`src/rtl/soc_pkg.sv`:
```
// Shared SoC definitions: DMA state encoding, bus word size and the memory-map
// region bases used to select targets on the shared CPU/DMA bus.
package soc_pkg;

  typedef enum logic [1:0] {IDLE, READ, WRITE} dma_state_t;

  localparam int WORD_BYTES = 4;

  localparam logic [31:0] DMEM_BASE = 32'h0000_0000;
  localparam logic [31:0] FACT_BASE = 32'h0000_0800;
  localparam logic [31:0] GPIO_BASE = 32'h0000_0900;

endpackage

```
`src/rtl/dma_addr_stepper.sv`:
```
// Loadable 32-bit address register that advances by ADDR_STEP when enabled.
// Latency: one cycle from load/inc to addr; addr_next is combinational.
// Backpressure: none; the owner gates inc with its bus grant.
module dma_addr_stepper
  import soc_pkg::*;
#(
  parameter logic [31:0] ADDR_STEP = 32'(WORD_BYTES)
) (
  input  logic        clock,
  input  logic        reset,
  input  logic        load,
  input  logic        inc,
  input  logic [31:0] load_val,
  output logic [31:0] addr,
  output logic [31:0] addr_next
);

  // Wraps modulo 2^32 with no indication.
  assign addr_next = addr + ADDR_STEP;

  always_ff @(posedge clock or posedge reset) begin
    if (reset) begin
      addr <= '0;
    end else if (load) begin
      addr <= load_val;
    end else if (inc) begin
      addr <= addr_next;
    end
  end

endmodule

```
`src/rtl/mmio_dma_master.sv`:
```
// Block-copy bus initiator (optional fill mode under DMA_FILL_EN): copies len words src->dst.
// Latency: one READ + one WRITE bus cycle per word; done pulses the cycle after the last write.
// Backpressure: holds state, address and data while bus_gnt is low; start ignored while busy.
module mmio_dma_master
  import soc_pkg::*;
#(
  parameter int unsigned LEN_W     = 8,
  parameter logic [31:0] ADDR_STEP = 32'(WORD_BYTES)
) (
  input  logic             clock,
  input  logic             reset,
  input  logic             start,
  input  logic [31:0]      src_addr,
  input  logic [31:0]      dst_addr,
  input  logic [LEN_W-1:0] len,
`ifdef DMA_FILL_EN
  input  logic             fill,
  input  logic [31:0]      fill_val,
`endif
  input  logic             bus_gnt,
  input  logic [31:0]      bus_rd,
  output logic             bus_req,
  output logic [31:0]      bus_addr,
  output logic [31:0]      bus_wd,
  output logic             bus_we,
  output logic             busy,
  output logic             done,
  output logic [LEN_W-1:0] words_left
);

  dma_state_t  state;
  logic        fill_mode;
  logic        accept;
  logic        step;
  logic        fill_sel;
  logic [31:0] fill_word;
  logic [31:0] cur_src;
  logic [31:0] cur_dst;
  logic [31:0] src_next;
  logic [31:0] dst_next;

`ifdef DMA_FILL_EN
  assign fill_sel  = fill;
  assign fill_word = fill_val;
`else
  assign fill_sel  = 1'b0;
  assign fill_word = '0;
`endif

  assign accept = (state == IDLE) && start && (len != '0);
  assign step   = (state == WRITE) && bus_gnt;
  assign bus_we = step;

  dma_addr_stepper #(.ADDR_STEP(ADDR_STEP)) u_src_step (
    .clock     (clock),
    .reset     (reset),
    .load      (accept),
    .inc       (step),
    .load_val  (src_addr),
    .addr      (cur_src),
    .addr_next (src_next)
  );

  dma_addr_stepper #(.ADDR_STEP(ADDR_STEP)) u_dst_step (
    .clock     (clock),
    .reset     (reset),
    .load      (accept),
    .inc       (step),
    .load_val  (dst_addr),
    .addr      (cur_dst),
    .addr_next (dst_next)
  );

  // bus_addr is registered one state ahead, so it is loaded with the address
  // the next state will drive rather than the current stepper value.
  always_ff @(posedge clock or posedge reset) begin
    if (reset) begin
      state      <= IDLE;
      fill_mode  <= 1'b0;
      busy       <= 1'b0;
      bus_req    <= 1'b0;
      done       <= 1'b0;
      bus_addr   <= '0;
      bus_wd     <= '0;
      words_left <= '0;
    end else begin
      done <= 1'b0;
      unique case (state)
        IDLE: begin
          if (start) begin
            if (len == '0) begin
              done <= 1'b1;
            end else begin
              busy       <= 1'b1;
              bus_req    <= 1'b1;
              words_left <= len;
              fill_mode  <= fill_sel;
              if (fill_sel) begin
                state    <= WRITE;
                bus_addr <= dst_addr;
                bus_wd   <= fill_word;
              end else begin
                state    <= READ;
                bus_addr <= src_addr;
              end
            end
          end
        end
        READ: begin
          if (bus_gnt) begin
            bus_wd   <= bus_rd;
            bus_addr <= cur_dst;
            state    <= WRITE;
          end else begin
            bus_addr <= cur_src;
          end
        end
        WRITE: begin
          if (bus_gnt) begin
            words_left <= words_left - LEN_W'(1);
            if (words_left == LEN_W'(1)) begin
              state   <= IDLE;
              busy    <= 1'b0;
              bus_req <= 1'b0;
              done    <= 1'b1;
            end else if (fill_mode) begin
              bus_addr <= dst_next;
            end else begin
              state    <= READ;
              bus_addr <= src_next;
            end
          end else begin
            bus_addr <= cur_dst;
          end
        end
        default: state <= IDLE;
      endcase
    end
  end

endmodule

```
`config.mk`:
```
export PLATFORM = ihp-sg13g2
export DESIGN_NAME = mmio_dma_master
export DESIGN_NICKNAME = d
export VERILOG_FILES = /design/src/rtl/soc_pkg.sv /design/src/rtl/dma_addr_stepper.sv /design/src/rtl/mmio_dma_master.sv
export SDC_FILE = /design/constraint.sdc
export NUM_CORES = 1
export LEC_CHECK = 0
export BUFFER_PORTS_ARGS = -buffer_cell sg13g2_buf_2
export CORE_UTILIZATION = 58
export CTS_CLUSTER_DIAMETER = 50
export CTS_CLUSTER_SIZE = 5
export DETAILED_ROUTE_END_ITERATION = 6
export PLACE_DENSITY = 0.83
export SYNTH_ARGS = -nofsm -noshare
export SYNTH_HDL_FRONTEND = slang
export SYNTH_HIERARCHICAL = 1
export SYNTH_SLANG_ARGS = --single-unit
```
`constraint.sdc`:
```
create_clock -name clock -period 2.7 [get_ports clock]
set_input_delay 0.54 -clock clock [delete_from_list [all_inputs] [get_ports clock]]
set_output_delay 0.54 -clock clock [all_outputs]
set_load 0.01 [all_outputs]
```
==> results of run 1 <==
## state kept, by name (all words and copies together) (netlist names)
signal           count
bus_addr            32
bus_wd              32
busy                 1
done                 1
state                2
u_dst_step/addr     32
u_src_step/addr     32
words_left           8
## worst max-delay path, delay by kind of cell
family / cells / cell delay [ps]
and+or+nand+nor: 2 / 360
buffers and inverters: 4 / 620
## routing by layer
layer   vias to the layer above  part of all wire  wire length (µm)
Metal4                        4             0.080              3262
Metal5                        -           0.00051                21
Metal2                     4287              0.50             20410
Metal3                      505              0.42             17210
Metal1                     4330                 -                 -
## cell type report
type / count / area [µm²]
inverter: 25 / 141.5
clock buffer: 49 / 1504
clock inverter: 12 / 65.32
multi-input combinational: 742 / 7967
sequential: 140 / 6858
timing repair buffer: 312 / 2602
fill: 1237 / 8012
## stage by stage
stage	worst slack (ps)	instances	util	power [mW]	cell area, µm²
detailed placement	554.8	1219	0.6471	8.165	17570
CTS	667.3	1280	0.7049	10.82	19140
global route	570.0	1280	0.7049	11.40	19140
global placement	633.6	1219	0.6471	8.033	17570
finish	632.1	1280	0.7049	10.87	19140
floorplan	631.0	1012	-	7.178	16260
## cells in the final DEF, fill, tap and decap left out, types with 10 or more instances in the layout
master	n
buf_8	33
and4_1	13
a221oi_1	33
mux2_1	39
nand2_1	64
nor2_1	29
o21ai_1	72
buf_1	126
nor3_1	30
xor2_1	18
nor2b_1	30
or4_1	24
buf_2	186
xnor2_1	33
nand4_1	28
nor2_2	28
nand3_1	84
inv_1	36
a22oi_1	53
a21oi_1	104
buf_16	16
dfrbpq_1	140
a21oi_2	10
## power by group
group          internal, mW  total [mW]  switching (mW)
clock network          1.77        2.54           0.776
logic                  1.47        3.50            2.03
registers              4.13        4.83           0.694
## worst max path at each step
stage                                     end  slack, ps  depth (start not counted)
final                                  bus_we        630                          6
after global routing                   bus_we        570                          5
after CTS                              bus_we        670                          6
after detailed placement  u_dst_step/addr[14]        550                         10
after global placement    u_dst_step/addr[26]        630                         10
after floorplan                   bus_addr[0]        630                          1
==> flow_summary.json, run 1 <==
{
  "clkTransAtPathRegs_ps": 20,
  "power_density_nw_per_um2": 567.9,
  "crit_path_start": "bus_gnt",
  "post-dp-hpwl_um": 29840,
  "path_max_fanout": 8,
  "antenna_found_initial": 0,
  "rows": 43,
  "grt_pass1_vias": 8642,
  "grt_start_max_net_pins": 17,
  "grt_util_metal2": 0.3381,
  "post-cts-setup-buffers": 0,
  "cts_tree": "built",
  "clock_latency_ps": 370,
  "portBuffers": 183,
  "finalSetupViolCount": 0,
  "synthesis.nets": 1120,
  "drcViolationCount": 0,
  "drv_cap": 0,
  "syn_to_final_growth_pct": 17.72,
  "fp.dieArea_um2": 40970,
  "dieWidth_um": 202.4,
  "whs_endpoint": "bus_addr[18]",
  "r2r_start": "u_src_step/addr[10]",
  "regToRegEndpoint": "u_src_step/addr[30]",
  "worst_slew_pin_slew_ps": 531.1,
  "n_antenna_cell": 0,
  "ant_nets": 0,
  "pin_count": 184,
  "firstDrtPassIters": 5,
  "path_cells": "buf_2 > and2_1 > and2_1 > buf_1 > buf_1 > buf_2",
  "clk_path_buf_depth": 3,
  "power.leakage_nw": 641.0,
  "ff2ff_setup_slack_ps": 820,
  "grt_busiest_layer": "Metal2",
  "hold_start": "bus_addr[18]",
  "cts_hold_repair.buffers": 0,
  "rsz0062_at_grt": "false",
  "cts-root-buf": "buf_8",
  "min_period_ps": 2068,
  "cts.sinks": 140,
  "hold_viol_final": 0,
  "drtIter0Drc": 743,
  "use_metal4": 0.01144,
  "worstSetupPathType": "in2out",
  "worstHoldPathCells": 2,
  "worst_ep_required_time_ps": 2160,
  "nets": 1378,
  "max-slew-margin-rel": 0.7882,
  "route.vias.total": 9126,
  "gp_congestion": 0.6227,
  "totalWireLength_um": 40900,
  "max_freq_ghz": 0.4836,
  "ff2ff_path_depth": 8,
  "status": "finished, violations left",
  "startpoint_type": "input port",
  "grt_pass1_wl_um": 62670,
  "hold_class": "reg2reg",
  "cp-end-kind": "output pin",
  "ctsResizeCount": 0,
  "holdWs_ps": 297.3,
  "fin_tns_setup_ps": 0,
  "taps": 0,
  "yosys_warnings": 5,
  "synth_area_per_cell_um2": 16.06,
  "drv_fanout": 1,
  "cts_htree_levels": 5,
  "final_layout_size_suffix_gt1_frac": 0.2211,
  "clock_skew_ps": 5.524,
  "post-route-period-util": 0.7659,
  "wire_per_inst_um": 31.96,
  "avgViaCountPerCell": 7.130,
  "core_region_area_um2": 27150,
  "crit_path_max_incr_delay_ps": 200,
  "synthesis.area_um2": 16260,
  "grt_use_total": 0.1309,
  "violations": "fanout limit",
  "cts_made_buffers": 49,
  "ir_drop_v": 0.005975,
  "grt_remaining_overflow": 0,
  "crit_arrival_ps": 1530,
  "slew_violations": 0,
  "grtUsagemetal3": 0.1920,
  "slowest_stage": "buf_1",
  "die_h_um": 202.4,
  "initial_core_util": 0.5988,
  "postSynthCellCount": 1012
}
(Power assumes the default switching activity.)
==> run 2: changes to the inputs <==
==> constraint.sdc (replaced) <==
create_clock -name clock -period 2 [get_ports clock]
set_input_delay 0.4 -clock clock [delete_from_list [all_inputs] [get_ports clock]]
set_output_delay 0.4 -clock clock [all_outputs]
set_load 0.01 [all_outputs]
==> flow_summary.json, run 2 (same netlist as run 1, synthesis figures left out) <==
{
  "status": "finished, violations left",
  "violations": "fanout limit",
  "cts.sinks": 140,
  "post-dp-hpwl_um": 30130,
  "nets": 1405,
  "dp_cells": 1246,
  "totalWireLength_um": 41260,
  "route.vias.total": 9297,
  "path_cells": "and4_1 > nand4_1 > buf_1 > nor3_2 > xor2_1 > a221oi_1 > a21oi_1 > a21oi_1 > a21oi_2",
  "hold_class": "in2reg",
  "clk_path_buf_depth": 3,
  "finalSetupViolCount": 0,
  "drv_fanout": 1,
  "num-fill-cells": 1224,
  "post-cts-setup-buffers": 0,
  "final_area_um2": 19370,
  "cts_tree": "built",
  "wl_metal4_um": 3348,
  "crit_arrival_ps": 2080,
  "multi_input_area_um2": 7967,
  "grt_pass1_wl_um": 62910,
  "post-route-period-util": 0.9190,
  "whs_endpoint": "u_dst_step/addr[7]",
  "dpl-instance-area_um2": 17800,
  "power.leakage_nw": 631.5,
  "rows": 43,
  "wl_metal3_um": 17700,
  "grt_pass1_vias": 8787,
  "max-slew-margin-rel": 0.8399,
  "max_freq_ghz": 0.5441,
  "ant_nets": 0,
  "power_density_nw_per_um2": 762.3,
  "firstDrtPassIters": 5,
  "path_depth": 9,
  "worstSetupPathType": "reg2reg",
  "syn_to_final_growth_pct": 19.15,
  "ff2ff_path_depth": 9,
  "cts_htree_levels": 5,
  "seqCellArea_um2": 6858,
  "crit_top_cell": "a21oi_1",
  "drtIter0Drc": 914,
  "final_cells": 1307,
  "crit_family": "simple AND/OR/NAND/NOR gates",
  "startpoint_type": "flip-flop",
  "core_region_area_um2": 27150,
  "dieWidth_um": 202.4,
  "fp.dieArea_um2": 40970,
  "hold_viol_final": 0,
  "cp_num_buf_inv": 1,
  "n_antenna_cell": 0,
  "initial_core_util": 0.5988,
  "portBuffers": 183,
  "drcViolationCount": 0,
  "layout_commonest_cell": "buf_2",
  "ir_drop_v": 0.01657,
  "grt_start_max_net_pins": 17,
  "wl_metal2_um": 20180,
  "clock_skew_ps": 9.702,
  "cp-end-kind": "flip-flop",
  "ff2ff_setup_slack_ps": 160,
  "cts-root-buf": "buf_8",
  "crit_path_max_incr_delay_ps": 280,
  "clock_latency_ps": 370,
  "clkTransAtPathRegs_ps": 30,
  "antenna_found_initial": 0,
  "worst_ep_required_time_ps": 2250,
  "die_h_um": 202.4,
  "ctsResizeCount": 0,
  "r2r_start": "u_src_step/addr[9]",
  "grt_remaining_overflow": 0,
  "hold_start": "dst_addr[7]",
  "rsz0062_at_grt": "false",
  "regToRegEndpoint": "bus_addr[28]",
  "avgViaCountPerCell": 7.113,
  "slew_violations": 0,
  "final_layout_size_suffix_gt1_frac": 0.2249,
  "min_period_ps": 1838,
  "worst_slew_pin_slew_ps": 401.5,
  "cts_made_buffers": 49,
  "grt_use_total": 0.1317,
  "gp_congestion": 0.6076,
  "fin_tns_setup_ps": 0,
  "taps": 0,
  "dp_slack_ps": 118.4,
  "cts_hold_repair.buffers": 0,
  "path_max_fanout": 8,
  "drv_cap": 0,
  "wire_per_inst_um": 31.57,
  "worstHoldPathCells": 3,
  "pin_count": 184,
  "final_cell_mix": "buf_2 (194), buf_1 (142), dfrbpq_1 (140)",
  "timing.final.ws_setup_ps": 162.1,
  "slowest_stage": "dfrbpq_1"
}
## run 2: cell count changes in the layout (fill, tap and decap cells not counted)
cell / delta
buf_1: +16
buf_2: +8
buf_4: +3
## run 2: worst max path at each step
stage	start	end	slack, ps
after floorplan	reset	bus_addr[0]	70
after global placement	len[2]	u_dst_step/addr[14]	220
after detailed placement	len[6]	u_dst_step/addr[14]	120
after CTS	state[1]	bus_we	150
after global routing	u_src_step/addr[9]	bus_addr[28]	60
final	u_src_step/addr[9]	bus_addr[28]	160
## run 2: area by class of cell
| class | count | area share |
|---|---|---|
| Timing Repair Buffer | 339 | 0.1463 |
| Inverter | 25 | 0.007306 |
| Clock buffer | 49 | 0.07765 |
| Multi-Input combinational cell | 742 | 0.4113 |
| Sequential cell | 140 | 0.3541 |
| Clock inverter | 12 | 0.003372 |
## run 2: through the flow
stage	total power, mW	hold WS (ps)	util
5_1_grt	15.47	171.7	0.7134
3_3_place_gp	10.89	286.7	0.6546
4_1_cts	14.70	177.8	0.7134
3_5_place_dp	11.10	294.8	0.6556
2_1_floorplan	9.690	299.8	-
6_report	14.77	195.6	0.7134
## run 2: per-layer routing
metal   vias to the layer above  GRT usage  part of all wire
Metal5                        -          0           0.00085
Metal1                     4375          -                 -
Metal4                        7    0.01208             0.081
Metal3                      542     0.1935              0.43
Metal2                     4373     0.3392              0.49
## run 2: tightest hold or removal path, stage by stage
cell and delay [ps]:
buf_2 60, nand2_1 30, o21ai_1 40
## run 2: report_power, final
part | switching (mW) | internal (mW) | total [mW]
combinational | 2.77 | 2.03 | 4.81
clock | 1.07 | 2.39 | 3.46
sequential | 0.924 | 5.58 | 6.50
total | 4.77 | 10.0 | 14.8
==> run 3: changes to the inputs <==
--- a/config.mk
+++ b/config.mk
@@ -5,12 +5,14 @@
 export SDC_FILE = /design/constraint.sdc
 export NUM_CORES = 1
 export LEC_CHECK = 0
+export ABC_AREA = 1
 export BUFFER_PORTS_ARGS = -buffer_cell sg13g2_buf_2
-export CORE_UTILIZATION = 58
+export CORE_UTILIZATION = 50
 export CTS_CLUSTER_DIAMETER = 50
 export CTS_CLUSTER_SIZE = 5
 export DETAILED_ROUTE_END_ITERATION = 6
-export PLACE_DENSITY = 0.83
+export PLACE_DENSITY = 0.75
+export SLEW_MARGIN = 5
 export SYNTH_ARGS = -nofsm -noshare
 export SYNTH_HDL_FRONTEND = slang
 export SYNTH_HIERARCHICAL = 1
==> flow_summary.json, run 3 <==
{
  "status": "finished, violations left",
  "violations": "fanout limit, setup timing",
  "hold_class": "in2reg",
  "grt_pass1_wl_um": 51110,
  "max_freq_ghz": 0.3903,
  "seqPwrFrac": 0.437,
  "clk_path_buf_depth": 3,
  "intPower_mw": 10.18,
  "power_density_nw_per_um2": 778.2,
  "combinationalPowerShare": 0.328,
  "slowest_stage": "nor3_2",
  "worst_slew_pin_slew_ps": 315.3,
  "postSynthCellCount": 990,
  "die_h_um": 204.7,
  "final_cell_mix": "nand2_1 (224), buf_2 (199), buf_1 (162)",
  "drtIter0Drc": 444,
  "timing.final.ws_setup_ps": -561.9,
  "clkTransAtPathRegs_ps": 30,
  "firstDrtPassIters": 5,
  "cts_hold_repair.buffers": 0,
  "route.vias.total": 7759,
  "slew_violations": 0,
  "ff2ff_path_depth": 20,
  "dieWidth_um": 204.7,
  "ir_drop_v": 0.01877,
  "cp-end-kind": "flip-flop",
  "ant_nets": 0,
  "grt_remaining_overflow": 0,
  "initial_core_util": 0.5123,
  "antenna_found_initial": 0,
  "max-slew-margin-rel": 0.8742,
  "portBuffers": 183,
  "r2r_start": "u_src_step/addr[3]",
  "crit_top_cell": "nor3_2",
  "rsz0062_at_grt": "true",
  "synthesis.area_um2": 14400,
  "rows": 44,
  "clkPwrFrac": 0.235,
  "drv_cap": 0,
  "startpoint_type": "flip-flop",
  "cts.sinks": 140,
  "layout_commonest_cell": "nand2_1",
  "cts_tree": "built",
  "drv_fanout": 1,
  "whs_endpoint": "u_dst_step/addr[1]",
  "min_period_ps": 2562,
  "power.leakage_nw": 722.4,
  "worst_ep_required_time_ps": 2250,
  "yosys_warnings": 5,
  "cts_htree_levels": 5,
  "worstSetupPathType": "reg2reg",
  "p_switching_mw": 4.343,
  "post-route-period-util": 1.281,
  "drcViolationCount": 0,
  "cts-root-buf": "buf_8",
  "finalSetupViolCount": 31,
  "hold_viol_final": 0,
  "synth_area_per_cell_um2": 14.54,
  "path_max_fanout": 4,
  "path_cells": "nand2_2 > nor3_2 > nand4_1 > buf_1 > nor3_2 > nand4_1 > nor3_2 > nand4_1 > buf_2 > nor3_2 > nand4_1 > nor3_2 > nand3_1 > buf_1 > and2_1 > nor2b_2 > nor2_1 > nand3_1 > nand2_1 > nand2_1",
  "syn_to_final_growth_pct": 29.68,
  "crit_arrival_ps": 2820,
  "final_layout_size_suffix_gt1_frac": 0.2251,
  "post-dp-hpwl_um": 25500,
  "cts_made_buffers": 49,
  "gp_congestion": 0.5150,
  "clock_skew_ps": 5.953,
  "crit_path_max_incr_delay_ps": 210,
  "totalWireLength_um": 33570,
  "holdWs_ps": 222.3,
  "nets": 1465,
  "grt_use_total": 0.1054,
  "taps": 0,
  "worstHoldPathCells": 2,
  "dpl-instance-area_um2": 16670,
  "avgViaCountPerCell": 5.672,
  "ff2ff_setup_slack_ps": -560,
  "switching_share": 0.2989,
  "clock_latency_ps": 370,
  "final_area_um2": 18670,
  "fp.dieArea_um2": 41900,
  "wire_per_inst_um": 24.54,
  "pin_count": 184,
  "grt_pass1_vias": 7738,
  "n_antenna_cell": 0,
  "grt_start_max_net_pins": 17,
  "core_region_area_um2": 28100,
  "synthesis.nets": 1098,
  "regToRegEndpoint": "bus_addr[30]",
  "hold_start": "dst_addr[1]"
}
-- run 3: power by group through the flow --
stage               clock network (mW)  logic (mW)  registers (mW)
floorplan                            0        2.99            6.41
global placement                     0        4.56            6.33
detailed placement                   0        4.62            6.37
CTS                               3.44        4.68            6.34
global route                      3.59        5.28            6.46
finish                            3.42        4.76            6.35
-- run 3: through the flow --
stage | util | TNS [ps] | setup WS, ps | instances | power, mW
floorplan | - | -4112 | -467.9 | 990 | 9.401
detailed placement | 0.5933 | -1941 | -312.2 | 1261 | 10.99
CTS | 0.6599 | -2288 | -288.1 | 1363 | 14.46
finish | 0.6644 | -6551 | -561.9 | 1368 | 14.53
global route | 0.6644 | -11740 | -720.3 | 1368 | 15.34
global placement | 0.5933 | -572.7 | -163.0 | 1261 | 10.88
-- run 3: repair_timing --
item                       in CTS  in global routing
pin swaps                       7                 13
gates resized for setup         2                 25
setup endpoints to repair      16                 36
setup buffers                  42                 21
-- run 3: routing by layer --
| metal | global-route usage | up-vias | wire, µm |
|---|---|---|---|
| Metal1 | - | 4034 | - |
| Metal2 | 0.2410 | 3479 | 15840 |
| Metal3 | 0.1840 | 239 | 16320 |
| Metal4 | 0.002125 | 7 | 1395 |
| Metal5 | 0 | - | 11 |
-- run 3: how the worst max path moves through the flow --
stage,from,endpoint,cells past startpoint,slack (ps)
final,u_src_step/addr[3],bus_addr[30],20,-560
after global routing,u_src_step/addr[3],bus_addr[30],20,-720
after CTS,u_src_step/addr[3],bus_addr[30],19,-290
after detailed placement,u_src_step/addr[5],bus_addr[31],18,-310
after global placement,u_src_step/addr[3],bus_addr[30],17,-160
after floorplan,u_src_step/addr[2],bus_addr[30],17,-470
-- run 3: critical path: cells and delay by family, from the launching register on --
| kind | cells | cell delay (ps) |
|---|---|---|
| simple gates | 17 | 1930 |
| buf+inv | 3 | 350 |
| flops | 1 | 180 |
-- run 3: cell type report --
type	instances	area, µm²
clock buffer	50	1511
clock inverter	12	65.32
fill	1406	9431
inverter	122	678.6
multi-input combinational	681	6510
sequential	140	6869
timing repair buffer	363	3035
